File: src/rtl/mmio_arbiter.sv
// Two-requester arbiter for the shared mmio port: one mmio_en strobe per accepted request.
// Optional build macro MMIO_ARB_FIXED_PRIO_EN: requester 0 always wins contention (no round-robin pointer).
module mmio_arbiter #(
  parameter int ADDR_WIDTH = 14,
  parameter int DATA_WIDTH = 32
) (
  input  logic                  clk,
  input  logic                  reset,
  input  logic                  req0_valid,
  input  logic [3:0]            req0_we,
  input  logic [ADDR_WIDTH-1:0] req0_addr,
  input  logic [DATA_WIDTH-1:0] req0_din,
  output logic                  req0_ready,
  output logic                  req0_rvalid,
  output logic [DATA_WIDTH-1:0] req0_rdata,
  input  logic                  req1_valid,
  input  logic [3:0]            req1_we,
  input  logic [ADDR_WIDTH-1:0] req1_addr,
  input  logic [DATA_WIDTH-1:0] req1_din,
  output logic                  req1_ready,
  output logic                  req1_rvalid,
  output logic [DATA_WIDTH-1:0] req1_rdata,
  output logic                  mmio_en,
  output logic [3:0]            mmio_we,
  output logic [ADDR_WIDTH-1:0] mmio_addr,
  output logic [DATA_WIDTH-1:0] mmio_din,
  input  logic [DATA_WIDTH-1:0] mmio_dout
);

  typedef enum logic {
    IDLE  = 1'b0,
    ISSUE = 1'b1
  } state_t;

  state_t                state_q, state_d;
  logic                  owner_q, owner_d;
  logic [3:0]            we_q, we_d;
  logic [ADDR_WIDTH-1:0] addr_q, addr_d;
  logic [DATA_WIDTH-1:0] din_q, din_d;
  logic [DATA_WIDTH-1:0] rdata_q, rdata_d;
  logic                  rvalid_q, rvalid_d;
  logic                  grant0_s, grant1_s;
`ifndef MMIO_ARB_FIXED_PRIO_EN
  logic                  ptr_q, ptr_d;
`endif

  // Grant selection; gated by reset so ready stays low while reset is asserted.
  always_comb begin
    grant0_s = 1'b0;
    grant1_s = 1'b0;
    if ((state_q == IDLE) && reset) begin
      if (req0_valid && req1_valid) begin
`ifdef MMIO_ARB_FIXED_PRIO_EN
        grant0_s = 1'b1;
`else
        grant0_s = ~ptr_q;
        grant1_s = ptr_q;
`endif
      end else begin
        grant0_s = req0_valid;
        grant1_s = req1_valid;
      end
    end else begin
      grant0_s = 1'b0;
      grant1_s = 1'b0;
    end
  end

  // Next-state and command/response capture.
  always_comb begin
    state_d  = state_q;
    owner_d  = owner_q;
    we_d     = we_q;
    addr_d   = addr_q;
    din_d    = din_q;
    rdata_d  = rdata_q;
    rvalid_d = 1'b0;
`ifndef MMIO_ARB_FIXED_PRIO_EN
    ptr_d    = ptr_q;
`endif
    case (state_q)
      IDLE: begin
        if (grant0_s || grant1_s) begin
          state_d = ISSUE;
          owner_d = grant1_s;
          we_d    = grant1_s ? req1_we   : req0_we;
          addr_d  = grant1_s ? req1_addr : req0_addr;
          din_d   = grant1_s ? req1_din  : req0_din;
`ifndef MMIO_ARB_FIXED_PRIO_EN
          // Prefer whichever requester just lost.
          ptr_d   = grant0_s;
`endif
        end else begin
          state_d = IDLE;
        end
      end
      ISSUE: begin
        state_d  = IDLE;
        rvalid_d = 1'b1;
        rdata_d  = (we_q == 4'b0000) ? mmio_dout : {DATA_WIDTH{1'b0}};
      end
      default: begin
        state_d = IDLE;
      end
    endcase
  end

  // State and datapath registers.
  always_ff @(posedge clk or negedge reset) begin
    if (!reset) begin
      state_q  <= IDLE;
      owner_q  <= 1'b0;
      we_q     <= 4'b0000;
      addr_q   <= {ADDR_WIDTH{1'b0}};
      din_q    <= {DATA_WIDTH{1'b0}};
      rdata_q  <= {DATA_WIDTH{1'b0}};
      rvalid_q <= 1'b0;
`ifndef MMIO_ARB_FIXED_PRIO_EN
      ptr_q    <= 1'b0;
`endif
    end else begin
      state_q  <= state_d;
      owner_q  <= owner_d;
      we_q     <= we_d;
      addr_q   <= addr_d;
      din_q    <= din_d;
      rdata_q  <= rdata_d;
      rvalid_q <= rvalid_d;
`ifndef MMIO_ARB_FIXED_PRIO_EN
      ptr_q    <= ptr_d;
`endif
    end
  end

  assign req0_ready  = grant0_s;
  assign req1_ready  = grant1_s;
  // owner_q only changes at the end of the response cycle, so it still names the responder here.
  assign req0_rvalid = rvalid_q & ~owner_q;
  assign req1_rvalid = rvalid_q &  owner_q;
  assign req0_rdata  = req0_rvalid ? rdata_q : {DATA_WIDTH{1'b0}};
  assign req1_rdata  = req1_rvalid ? rdata_q : {DATA_WIDTH{1'b0}};

  assign mmio_en   = (state_q == ISSUE);
  assign mmio_we   = mmio_en ? we_q : 4'b0000;
  assign mmio_addr = addr_q;
  assign mmio_din  = din_q;

endmodule

File: config.mk
export PLATFORM = ihp-sg13g2
export DESIGN_NAME = mmio_arbiter
export DESIGN_NICKNAME = d
export VERILOG_FILES = /design/src/rtl/mmio_arbiter.sv
export SDC_FILE = /design/constraint.sdc
export NUM_CORES = 1
export LEC_CHECK = 0
export BUFFER_PORTS_ARGS = -buffer_cell sg13g2_buf_2
export CAP_MARGIN = 40
export CORE_MARGIN = 20
export CORE_UTILIZATION = 53
export DETAILED_ROUTE_END_ITERATION = 10
export PLACE_DENSITY = 0.88
export REMOVE_ABC_BUFFERS = 1
export SETUP_SLACK_MARGIN = 0.15
export SLEW_MARGIN = 10
export SYNTH_ARGS = -nofsm -noshare
export SYNTH_HDL_FRONTEND = slang
export SYNTH_SLANG_ARGS = --single-unit
export TNS_END_PERCENT = 1
File: constraint.sdc
create_clock -name clk -period 2.45 [get_ports clk]
set_clock_uncertainty 0.15 [all_clocks]
set_input_delay 0 -clock clk [delete_from_list [all_inputs] [get_ports clk]]
set_output_delay 0 -clock clk [all_outputs]
set_load 0.01 [all_outputs]
Word-level counts from Yosys, hierarchy flattened
Index checks and enable logic that the tools add are counted.
{ "totals": {"elab_cells": 32, "in_bits": 136, "out_inout_bits": 119, "regBits": 86} }
{ "classes": {"muxes": 14, "n_reduce_logical": 5, "bitwise": 5} }
{ "ops": {"columns": ["cell", "n"], "rows": [
  ["$mux 32", 4],
  ["$mux 14", 1],
  ["$mux 4", 2],
  ["$mux 1", 6],
  ["$logic_not 4->1", 1],
  ["$not 1->1", 3],
  ["$and 1x1->1", 2],
  ["$logic_and 1x1->1", 2],
  ["$pmux 1 s2", 1],
  ["$reduce_and 2->1", 1],
  ["$logic_or 1x1->1", 1]
]} }

Depth between registers and ports, before layout
Gate-level depths: netlist of run 1.
{ "logic_depth": {"ltp_word": 6, "mapped_depth": 6, "ltp_nobuf": 3} }

Worst setup path before layout of run 1
No wires, ideal clock.
{ "synth_timing": {"kind": "register to register", "start": "reg state_q (netlist: mmio_en)", "end": "reg rdata_q[10]", "slack_ps": 1484, "setup_ps": 116, "arrival_time_ps": 700, "stages_incl_launch_ff": 6, "synth_period_minus_slack_ps": 966, "t_required_ps": 2184, "cell_sequence": "dfrbpq_1 buf_2 and2_1 buf_8 buf_8 a21o_1"} }
{ "synth_lines": {"columns": ["item", "line", "source"], "rows": [
  ["start: declaration", "35", "state_t state_q, state_d;"],
  ["start signal: assignment", "122", "state_q <= state_d;"],
  ["end signal: assignment", "116", "rdata_q <= {DATA_WIDTH{1'b0}};"],
  ["end signal: assignment", "127", "rdata_q <= rdata_d;"],
  ["end: declaration", "40", "logic [DATA_WIDTH-1:0] rdata_q, rdata_d;"]
]} }

Final worst setup path of run 1
{ "layout_timing": {"start": "in reset", "end": "reg din_q[29] (netlist: mmio_din[29])"} }
{ "layout_via": {"elab_chain_cells": 4, "word_cells_on_any_way": 6, "cone_classes": "mux (3); reduce/logical (3)"} }
{ "layout_rtl": {"columns": ["item", "line", "source"], "rows": [
  ["start: declaration", "8", "input logic reset,"],
  ["$logic_and 1x1->1 (*)", "51", "if ((state_q == IDLE) && reset) begin"],
  ["$mux 1", "51", null],
  ["$logic_or 1x1->1", "83", "if (grant0_s || grant1_s) begin"],
  ["$reduce_and 2->1 (no line)", null, null],
  ["end signal: assignment", "115", "din_q <= {DATA_WIDTH{1'b0}};"],
  ["end signal: assignment", "126", "din_q <= din_d;"],
  ["end: declaration", "39", "logic [DATA_WIDTH-1:0] din_q, din_d;"]
]} }
Mark *: on every way between the ends. The rest lies on a longest branch, timed or not.
A chain may end at the register's enable or synchronous reset.

==> results.toml, run 1 <==
[synth]
yosysWarnings = 1
ys_types = 22
yosys.area.top_type = "dfrbpq_1"
yosysMostFrequentCell = "and2_1"
synth-main-ff-cell = "dfrbpq_1"
synth_seq_area_share_pct = 45.91
synth_common_cells = "and2_1 (121), a21oi_1 (101), dfrbpq_1 (86), a221oi_1 (50), o21ai_1 (50)"
synth_top_area_share_pct = 45.91
ys_seq_elements = 86
synth.cell_area_um2 = 9177
netlist_top_cells_area = "dfrbpq_1 (46%), and2_1 (12%), a21oi_1 (10%)"
syn_inst = 559
avgSynthCellArea_um2 = 16.42

[power]
power_leakage_nw = 330.9
power_density_nw_per_um2 = 280.4
totalPowerFinal_mw = 3.913
ir_worst_vdd_uv = 5512

[route]
final_antenna_net_count = 0
wl_mm = 31.90
drt-pass1-iter-count = 5
vias_per_cell = 6.340
dr_total_vias = 6372
drc = 0
drt_iter0_drc = 559
wire_per_inst_um = 31.74

[sta]
final.setup.worst_slack_ns = 0.3225
timing.slew.headroom_pct = 85.33
worst_slew_pin_slew_ns = 0.3677
report.final.slew_viol_count = 0
fin_crit_ns = 2.128
timing.final.crit_share_pct = 86.84
setup_viol = 0
fmax_ghz = 0.4700
rsz0062_at_grt = "no"
worst_hold_slack_ns = 0.07985
fin_tns_setup_ns = 0
finalHoldViolations = 0
drv_fanout = 1

[global_routing]
grt_pass1_vias = 6268
grt_overflow = 0
grt_antenna_before_repair = 0
globalRouteTotalUtil_pct = 14.21
grt_max_degree = 17
grt_pass1_wl_mm = 46.35

[die]
die_area_um2 = 29440
die_w_um = 171.6
die_h_um = 171.6
start_util_pct = 54.49
coreArea_um2 = 16840
nWellTaps = 0
std_cell_rows = 34
io_pins = 255

[clocking]
worstSkewPairLatency_ns = 0.33
clock_sinks = 86
h-tree-depth = 4
tritoncts = "done"
root_buffer = "buf_4"
cts_buffer_depth = 2
cts.repair.resized = 0
numCtsBuffers = 17
clk_pin_slew_ns = 0.04

[setup_path]
crit_fanout = 8
endpoint = "mmio_din[29]$_DFFE_PN0P_"
arrival_ns = 2.19
cp.required_ns = 2.51
r2r-end = "mmio_din[18]$_DFFE_PN0P_"
crit_path_start_kind = "input port"
regToRegSetupSlack_ns = 0.57
path_class = "input port to flip-flop"
worstSetupEndpointType = "flip-flop"
r2r_start = "mmio_en$_DFF_PN0_"
reg2regPathDepth = 7
crit_start = "reset"

[place]
globalplace.congestion = 0.6233
io_buffers = 254
dp_slack_ns = 0.8182
placed_area_um2 = 11280
dp_hpwl_mm = 21.94

[finish]
final_nets = 1133
drive_above_1_share_pct = 27.46
antenna_cells = 0
design_area_um2 = 13950
syn2layout_area_growth_pct = 52.04

[status]
status = "complete, but fails checks"
violations = "fanout limit"

[min_path]
hold_depth = 3
hp-class = "input port to flip-flop"

[run]
cap_violations = 0
-- cells in the final DEF, fill, tap and decap left out, types with 12 or more instances in the layout --
| master | instances |
|---|---|
| nor2b_1 | 35 |
| dfrbpq_1 | 86 |
| and2_1 | 121 |
| o21ai_1 | 50 |
| dlygate4sd3_1 | 136 |
| a21oi_1 | 101 |
| inv_1 | 12 |
| a21o_1 | 33 |
| buf_8 | 16 |
| buf_1 | 96 |
| a221oi_1 | 50 |
| buf_2 | 256 |
-- state kept, by name (all words and copies together), names as in the netlist --
name,count
we_q,4
rvalid_q,1
owner_q,1
rdata_q,32
mmio_addr,14
mmio_din,32
ptr_q,1
mmio_en,1
-- cell families (layout without fill, tap and decap cells) --
logic type,Yosys count,after routing,share of synthesized area [%]
AOI/OAI and AO/OA,234,234,27.40
and+or+nand+nor,166,166,16.45
DFF,86,86,45.91
buffers and inverters,73,519,10.24
-- metal layers --
metal / vias up / track usage, % / wire (um)
Metal5: - / 0.1098 / 90
Metal2: 2979 / 36.45 / 15190
Metal4: 7 / 1.552 / 2915
Metal1: 2927 / - / -
Metal3: 459 / 20.74 / 13700
-- power breakdown --
group          switching, mW  internal (mW)
registers             0.0781           2.08
logic                  0.404          0.481
clock network          0.369          0.504
total                  0.852           3.06
-- stage by stage --
step | utilization, % | instances
2_1_floorplan | - | 490
3_3_place_gp | 66.97 | 841
3_5_place_dp | 66.97 | 841
4_1_cts | 82.81 | 1004
5_1_grt | 82.85 | 1005
6_report | 82.85 | 1005
-- area by class of cell --
class                      count  area (um^2)
clock inverter                10        54.43
multi-input combinational    400         4024
timing repair buffer         488         5240
sequential                    86         4213
clock buffer                  17        391.9
fill                         556         2889
inverter                       4        29.03
-- worst min-delay path by stage --
stage,startpoint,endpoint,slack [ns]
6_report,mmio_dout[23],rdata_q[23]$_DFFE_PN0P_,0.08
3_5_place_dp,req0_din[12],mmio_din[12]$_DFFE_PN0P_,0.03
3_3_place_gp,req0_din[8],mmio_din[8]$_DFFE_PN0P_,0.03
4_1_cts,mmio_dout[2],rdata_q[2]$_DFFE_PN0P_,0.08
2_1_floorplan,req0_valid,req0_ready,-0.07
5_1_grt,mmio_dout[23],rdata_q[23]$_DFFE_PN0P_,0.06
-- timing repair --
item,CTS,global route
setup buffers,0,1
hold endpoints to repair,98,0
hold buffers,136,0
endpoints found under the setup margin,0,1
-- critical path, stage by stage --
cell	delay (ns)
dlygate4sd3_1	0.36
buf_2	0.13
buf_1	0.21
nor2b_1	0.35
buf_1	0.23
buf_2	0.14
buf_1	0.18
a21oi_1	0.10
a21oi_1	0.09
dlygate4sd3_1	0.39
Note: power is estimated with default switching activity, not from simulation.
==> run 2: changes to the inputs <==
--- a/config.mk
+++ b/config.mk
@@ -8,9 +8,9 @@
 export BUFFER_PORTS_ARGS = -buffer_cell sg13g2_buf_2
 export CAP_MARGIN = 40
 export CORE_MARGIN = 20
-export CORE_UTILIZATION = 53
+export CORE_UTILIZATION = 49
 export DETAILED_ROUTE_END_ITERATION = 10
-export PLACE_DENSITY = 0.88
+export PLACE_DENSITY = 0.82
 export REMOVE_ABC_BUFFERS = 1
 export SETUP_SLACK_MARGIN = 0.15
 export SLEW_MARGIN = 10
==> constraint.sdc (replaced) <==
create_clock -name clk -period 2.35 [get_ports clk]
set_clock_uncertainty 0.15 [all_clocks]
set_input_delay 0 -clock clk [delete_from_list [all_inputs] [get_ports clk]]
set_output_delay 0 -clock clk [all_outputs]
set_load 0.01 [all_outputs]
==> run 2 against run 1 <==
Net effect:
- the flow still finishes with violations (fanout limit)
- final cell count increased by 0.20%
- sequential share of layout area about the same
- non-clock buffer count increased by 2
- worst setup slack improved by 0.15 ns
- largest power group unchanged
- sequential power increased by 5%
- combinational power up 2%
- highest routed layer is now Metal4
- power is 3.6% higher
- sequential cell count unchanged
==> results.toml, run 2 (same netlist as run 1, synthesis figures left out) <==
[power]
power.internal_mw = 3.188
p_comb_share_pct = 22.2
pwr-share-clk_pct = 22.4
power_density_nw_per_um2 = 290.6
swShare_pct = 21.38
ir_worst_vdd_uv = 5798
power_switching_mw = 0.8670
power_leakage_nw = 400.0
p_seq_share_pct = 55.4

[setup_path]
crit_fanout = 8
path_class = "input port to flip-flop"
crit_path_start_kind = "input port"
cp.required_ns = 2.42
reg2regPathDepth = 7
arrival_ns = 1.94
worstSetupEndpointType = "flip-flop"

[die]
die_w_um = 176.9
nWellTaps = 0
io_pins = 255
std_cell_rows = 35
coreArea_um2 = 18040
die_area_um2 = 31280
die_h_um = 176.9
start_util_pct = 50.89

[sta]
worst_slew_pin_slew_ns = 0.3608
timing.final.crit_share_pct = 79.77
fin_tns_setup_ns = 0
finalHoldViolations = 0
setup_viol = 0
timing.slew.headroom_pct = 85.61
report.final.slew_viol_count = 0
fmax_ghz = 0.5335
rsz0062_at_grt = "no"
fin_crit_ns = 1.875
drv_fanout = 1

[finish]
final_nets = 1135
drive_above_1_share_pct = 27.31
syn2layout_area_growth_pct = 52.08
mostFrequentLayoutCell = "buf_2"
design_area_um2 = 13960
seq_area_um2 = 4213
antenna_cells = 0
layout.cells.non_filler = 1007
final_util_pct = 77.38
final.fill_count = 697
final_cell_mix = "buf_2 (255), dlygate4sd3_1 (135), and2_1 (121)"
multi_input_area_um2 = 4024

[clocking]
tritoncts = "done"
h-tree-depth = 4
cts_buffer_depth = 2
root_buffer = "buf_4"
clock_sinks = 86
clk_pin_slew_ns = 0.04
numCtsBuffers = 17
worstSkewPairLatency_ns = 0.33

[place]
dp.cells = 845
globalplace.congestion = 0.6240
io_buffers = 254
placed_area_um2 = 11310
dp_hpwl_mm = 21.80

[global_routing]
grt_overflow = 0
grt_max_degree = 17
globalRouteTotalUtil_pct = 12.96
grt_pass1_wl_mm = 45.31
grt_antenna_before_repair = 0
grt_pass1_vias = 6285

[status]
status = "complete, but fails checks"
violations = "fanout limit"

[route]
final_antenna_net_count = 0
highest_layer = "Metal4"
wl_mm = 30.45
metal3RoutedLength_mm = 14.49
drc = 0
wl_metal2_mm = 14.49
drt-pass1-iter-count = 5
vias_per_cell = 6.073
wire_per_inst_um = 30.23
dr_total_vias = 6116
drt_iter0_drc = 367
wl_metal4_mm = 1.473

[run]
cap_violations = 0

[min_path]
hp-class = "input port to flip-flop"
hold_depth = 3
-- run 2: routing by layer --
layer | up-vias | GRT usage, %
Metal2 | 2910 | 31.47
Metal4 | 0 | 0.8035
Metal1 | 2938 | -
Metal3 | 268 | 20.87
Metal5 | - | 0
-- run 2: area by class of cell --
class                   instances  area share, %
clock buffers                  17          2.808
flip-flops and latches         86          30.19
clock inverters                10         0.3900
repair buffers                490          37.57
multi-input cells             400          28.84
inverters                       4         0.2080
-- run 2: worst paths after layout --
path                                        start                       end  slack, ns
min in group asynchronous                   reset   rdata_q[30]$_DFFE_PN0P_       0.32
worst min register to register  mmio_en$_DFF_PN0_        rvalid_q$_DFF_PN0_       0.10
worst max register to register  ptr_q$_DFFE_PN0P_  mmio_addr[3]$_DFFE_PN0P_       0.52
max in group asynchronous                   reset  mmio_din[27]$_DFFE_PN0P_       0.89
worst min-delay path                mmio_dout[10]   rdata_q[10]$_DFFE_PN0P_       0.08
worst max-delay path                        reset  mmio_din[15]$_DFFE_PN0P_       0.48
-- run 2: repair_timing --
action,CTS,global route
hold buffers,135,0
hold endpoints to repair,95,0
gates resized for setup,0,0
setup buffers,0,0
-- run 2: power groups by stage --
| stage | logic [mW] | clock network, mW | registers, mW |
|---|---|---|---|
| finish | 0.899 | 0.910 | 2.25 |
| global route | 0.964 | 0.983 | 2.26 |
| CTS | 0.869 | 0.925 | 2.24 |
| detailed placement | 0.611 | 0 | 2.26 |
| global placement | 0.589 | 0 | 2.26 |
| floorplan | 0.224 | 0 | 2.27 |
-- run 2: worst max-delay path: stages --
cell and delay, ns:
dlygate4sd3_1 0.35, buf_2 0.11, buf_1 0.19, nor2b_1 0.32, buf_2 0.20, buf_1 0.18, a21oi_1 0.10, a21oi_1 0.10
dlygate4sd3_1 0.39
-- run 2: per-stage QoR --
step | total power, mW | setup slack, ns | hold WS (ns)
finish | 4.055 | 0.4755 | 0.07798
global route | 4.205 | 0.3666 | 0.05175
CTS | 4.036 | 0.5457 | 0.06770
detailed placement | 2.867 | 0.8790 | 0.02627
global placement | 2.847 | 0.9160 | 0.02668
floorplan | 2.490 | 0.07356 | -0.07114
==> run 3: changes to the inputs <==
--- a/config.mk
+++ b/config.mk
@@ -5,6 +5,7 @@
 export SDC_FILE = /design/constraint.sdc
 export NUM_CORES = 1
 export LEC_CHECK = 0
+export ABC_AREA = 1
 export BUFFER_PORTS_ARGS = -buffer_cell sg13g2_buf_2
 export CAP_MARGIN = 40
 export CORE_MARGIN = 20
==> constraint.sdc (replaced) <==
create_clock -name clk -period 1.9 [get_ports clk]
set_clock_uncertainty 0.15 [all_clocks]
set_input_delay 0 -clock clk [delete_from_list [all_inputs] [get_ports clk]]
set_output_delay 0 -clock clk [all_outputs]
set_load 0.01 [all_outputs]
==> run 3 against run 2 <==
Net effect:
- the flow still finishes with violations (fanout limit)
- core utilization is essentially flat
- non-clock buffer count shrank 22
- clock-buffer cell count is the same
- via count shrank 4.1%
- area after synthesis shrank 1.6%
- worst setup slack lost 0.26 ns
- register-to-register slack lost 0.31 ns
- critical path type is now flip-flop to flip-flop
- critical endpoint is now mmio_addr[0]$_DFFE_PN0P_
- largest cell class unchanged
- largest power group unchanged
==> results.toml, run 3 <==
[status]
status = "complete, but fails checks"
violations = "fanout limit"

[sta]
fin_crit_ns = 1.689
rsz0062_at_grt = "yes"
worst_slew_pin_slew_ns = 0.3814
worst_hold_slack_ns = 0.06701
finalHoldViolations = 0
timing.slew.headroom_pct = 84.79
timing.final.crit_share_pct = 88.90
fin_tns_setup_ns = 0
drv_fanout = 1
report.final.slew_viol_count = 0
fmax_ghz = 0.5921
setup_viol = 0

[global_routing]
grt_pass1_vias = 5971
grt_antenna_before_repair = 0
grt_max_degree = 17
globalRouteTotalUtil_pct = 12.72
grt_pass1_wl_mm = 43.76
grt_overflow = 0

[finish]
layout.cells.non_filler = 1068
antenna_cells = 0
mostFrequentLayoutCell = "buf_2"
final_cell_mix = "buf_2 (260), nand2_1 (158), dlygate4sd3_1 (136)"
drive_above_1_share_pct = 35.86
final_nets = 1196
final.fill_count = 730
syn2layout_area_growth_pct = 53.51
final_util_pct = 77.38

[die]
nWellTaps = 0
die_w_um = 175.7
die_area_um2 = 30880
io_pins = 255
std_cell_rows = 35
start_util_pct = 50.41
coreArea_um2 = 17910
die_h_um = 175.7

[place]
dp_hpwl_mm = 19.07
dp.cells = 903
io_buffers = 254
globalplace.congestion = 0.6209

[synth]
syn_inst = 619
ys_seq_elements = 86
synth_top_area_share_pct = 46.67
synth_common_cells = "nand2_1 (159), nand2_2 (102), dfrbpq_1 (86), nand3_1 (83), nor2_1 (64)"
synth_seq_area_share_pct = 46.67
synth-main-ff-cell = "dfrbpq_1"
netlist_top_cells_area = "dfrbpq_1 (47%), nand2_1 (13%), nand2_2 (12%)"
yosysWarnings = 1
yosysMostFrequentCell = "nand2_1"
synth.cell_area_um2 = 9027
avgSynthCellArea_um2 = 14.58
ys_types = 16
yosys.area.top_type = "dfrbpq_1"

[clocking]
root_buffer = "buf_4"
numCtsBuffers = 17
worstSkewPairLatency_ns = 0.33
h-tree-depth = 4
cts_buffer_depth = 2
clk_pin_slew_ns = 0.03
clock_sinks = 86
tritoncts = "done"

[setup_path]
crit_path_start_kind = "flip-flop"
arrival_ns = 1.76
worstSetupEndpointType = "flip-flop"
cp.required_ns = 1.97
path_class = "flip-flop to flip-flop"
crit_start = "ptr_q$_DFFE_PN0P_"
crit_fanout = 8
r2r_start = "ptr_q$_DFFE_PN0P_"

[route]
dr_total_vias = 5868
drt_iter0_drc = 370
wl_mm = 29.75
drt-pass1-iter-count = 4
drc = 0
wire_per_inst_um = 27.86
final_antenna_net_count = 0
vias_per_cell = 5.494

[min_path]
min_from = "mmio_dout[5]"
hp-class = "input port to flip-flop"

[run]
cap_violations = 0

[power]
power_leakage_nw = 387.9
totalPowerFinal_mw = 7.205
power_density_nw_per_um2 = 519.9
ir_worst_vdd_uv = 7873
[run 3: cell types whose count changed in the layout (fill, tap and decap cells not counted), sizes merged, moves of 39 or more]
cell    before  now
nand2        2  261
a221oi      50    0
nand3        1   83
inv         14   53
and2       121    0
nor2         2   64
a21oi      101    0
[run 3: power breakdown]
part | total [mW] | switching [mW] | internal [mW]
clock network | 1.11 | 0.465 | 0.650
registers | 3.75 | 0.275 | 3.47
logic | 2.34 | 1.31 | 1.03
total | 7.20 | 2.05 | 5.16
[run 3: final cells by class]
type / instances / area (um^2) / share of cell area [%]
multi-input cells: 444 / 3832 / 27.65
repair buffers: 468 / 5102 / 36.82
clock inverters: 10 / 54.43 / 0.3928
flip-flops and latches: 86 / 4213 / 30.40
clock buffers: 17 / 391.9 / 2.828
inverters: 43 / 263.1 / 1.899
[run 3: path summary, 6_finish.rpt]
path,depth (start not counted),slack (ns),endpoint
min in group asynchronous,2,0.14,mmio_addr[0]$_DFFE_PN0P_
setup reg to reg,10,0.21,mmio_addr[0]$_DFFE_PN0P_
hold reg to reg,2,0.14,mmio_addr[11]$_DFFE_PN0P_
hold / removal,4,0.07,rdata_q[5]$_DFFE_PN0P_
setup / recovery,10,0.21,mmio_addr[0]$_DFFE_PN0P_
max in group asynchronous,6,0.49,mmio_addr[8]$_DFFE_PN0P_
[run 3: worst max-delay path, stage by stage (launching register included)]
cell and delay (ns):
dfrbpq_1 0.18, nand2_1 0.05, nand2_2 0.14, nand2_2 0.10
buf_1 0.17, buf_2 0.16, nand2_1 0.09, nand2_1 0.06
dlygate4sd3_1 0.38, nand2_1 0.06, nand2_2 0.03
[run 3: cell families (layout without fill, tap and decap cells)]
family	Yosys count	in the layout	share of synthesized area [%]
and+or+nand+nor	410	410	38.95
DFF	86	86	46.67
AOI/OAI and AO/OA	34	34	3.457
buffers and inverters	89	538	10.91
[run 3: metrics by stage]
step           worst slack [ns]  cell area [um^2]
2_1_floorplan            -1.364              8305
3_3_place_gp             0.4090             11160
3_5_place_dp             0.3302             11160
4_1_cts                  0.1736             13830
5_1_grt                  0.1197             13860
6_report                 0.2110             13860
[run 3: per-layer routing]
layer	up-vias	global-route usage (%)	wire (um)
Metal5	-	0.1025	180
Metal4	12	1.089	1828
Metal3	291	20.27	13540
Metal2	2681	30.78	14200
Metal1	2884	-	-
[run 3: repair_timing]
item | CTS | global route
resized for setup | 0 | 4
setup buffers | 0 | 2
setup endpoints to repair | 0 | 13
hold buffers | 136 | 0
endpoints found under the hold margin | 105 | 0
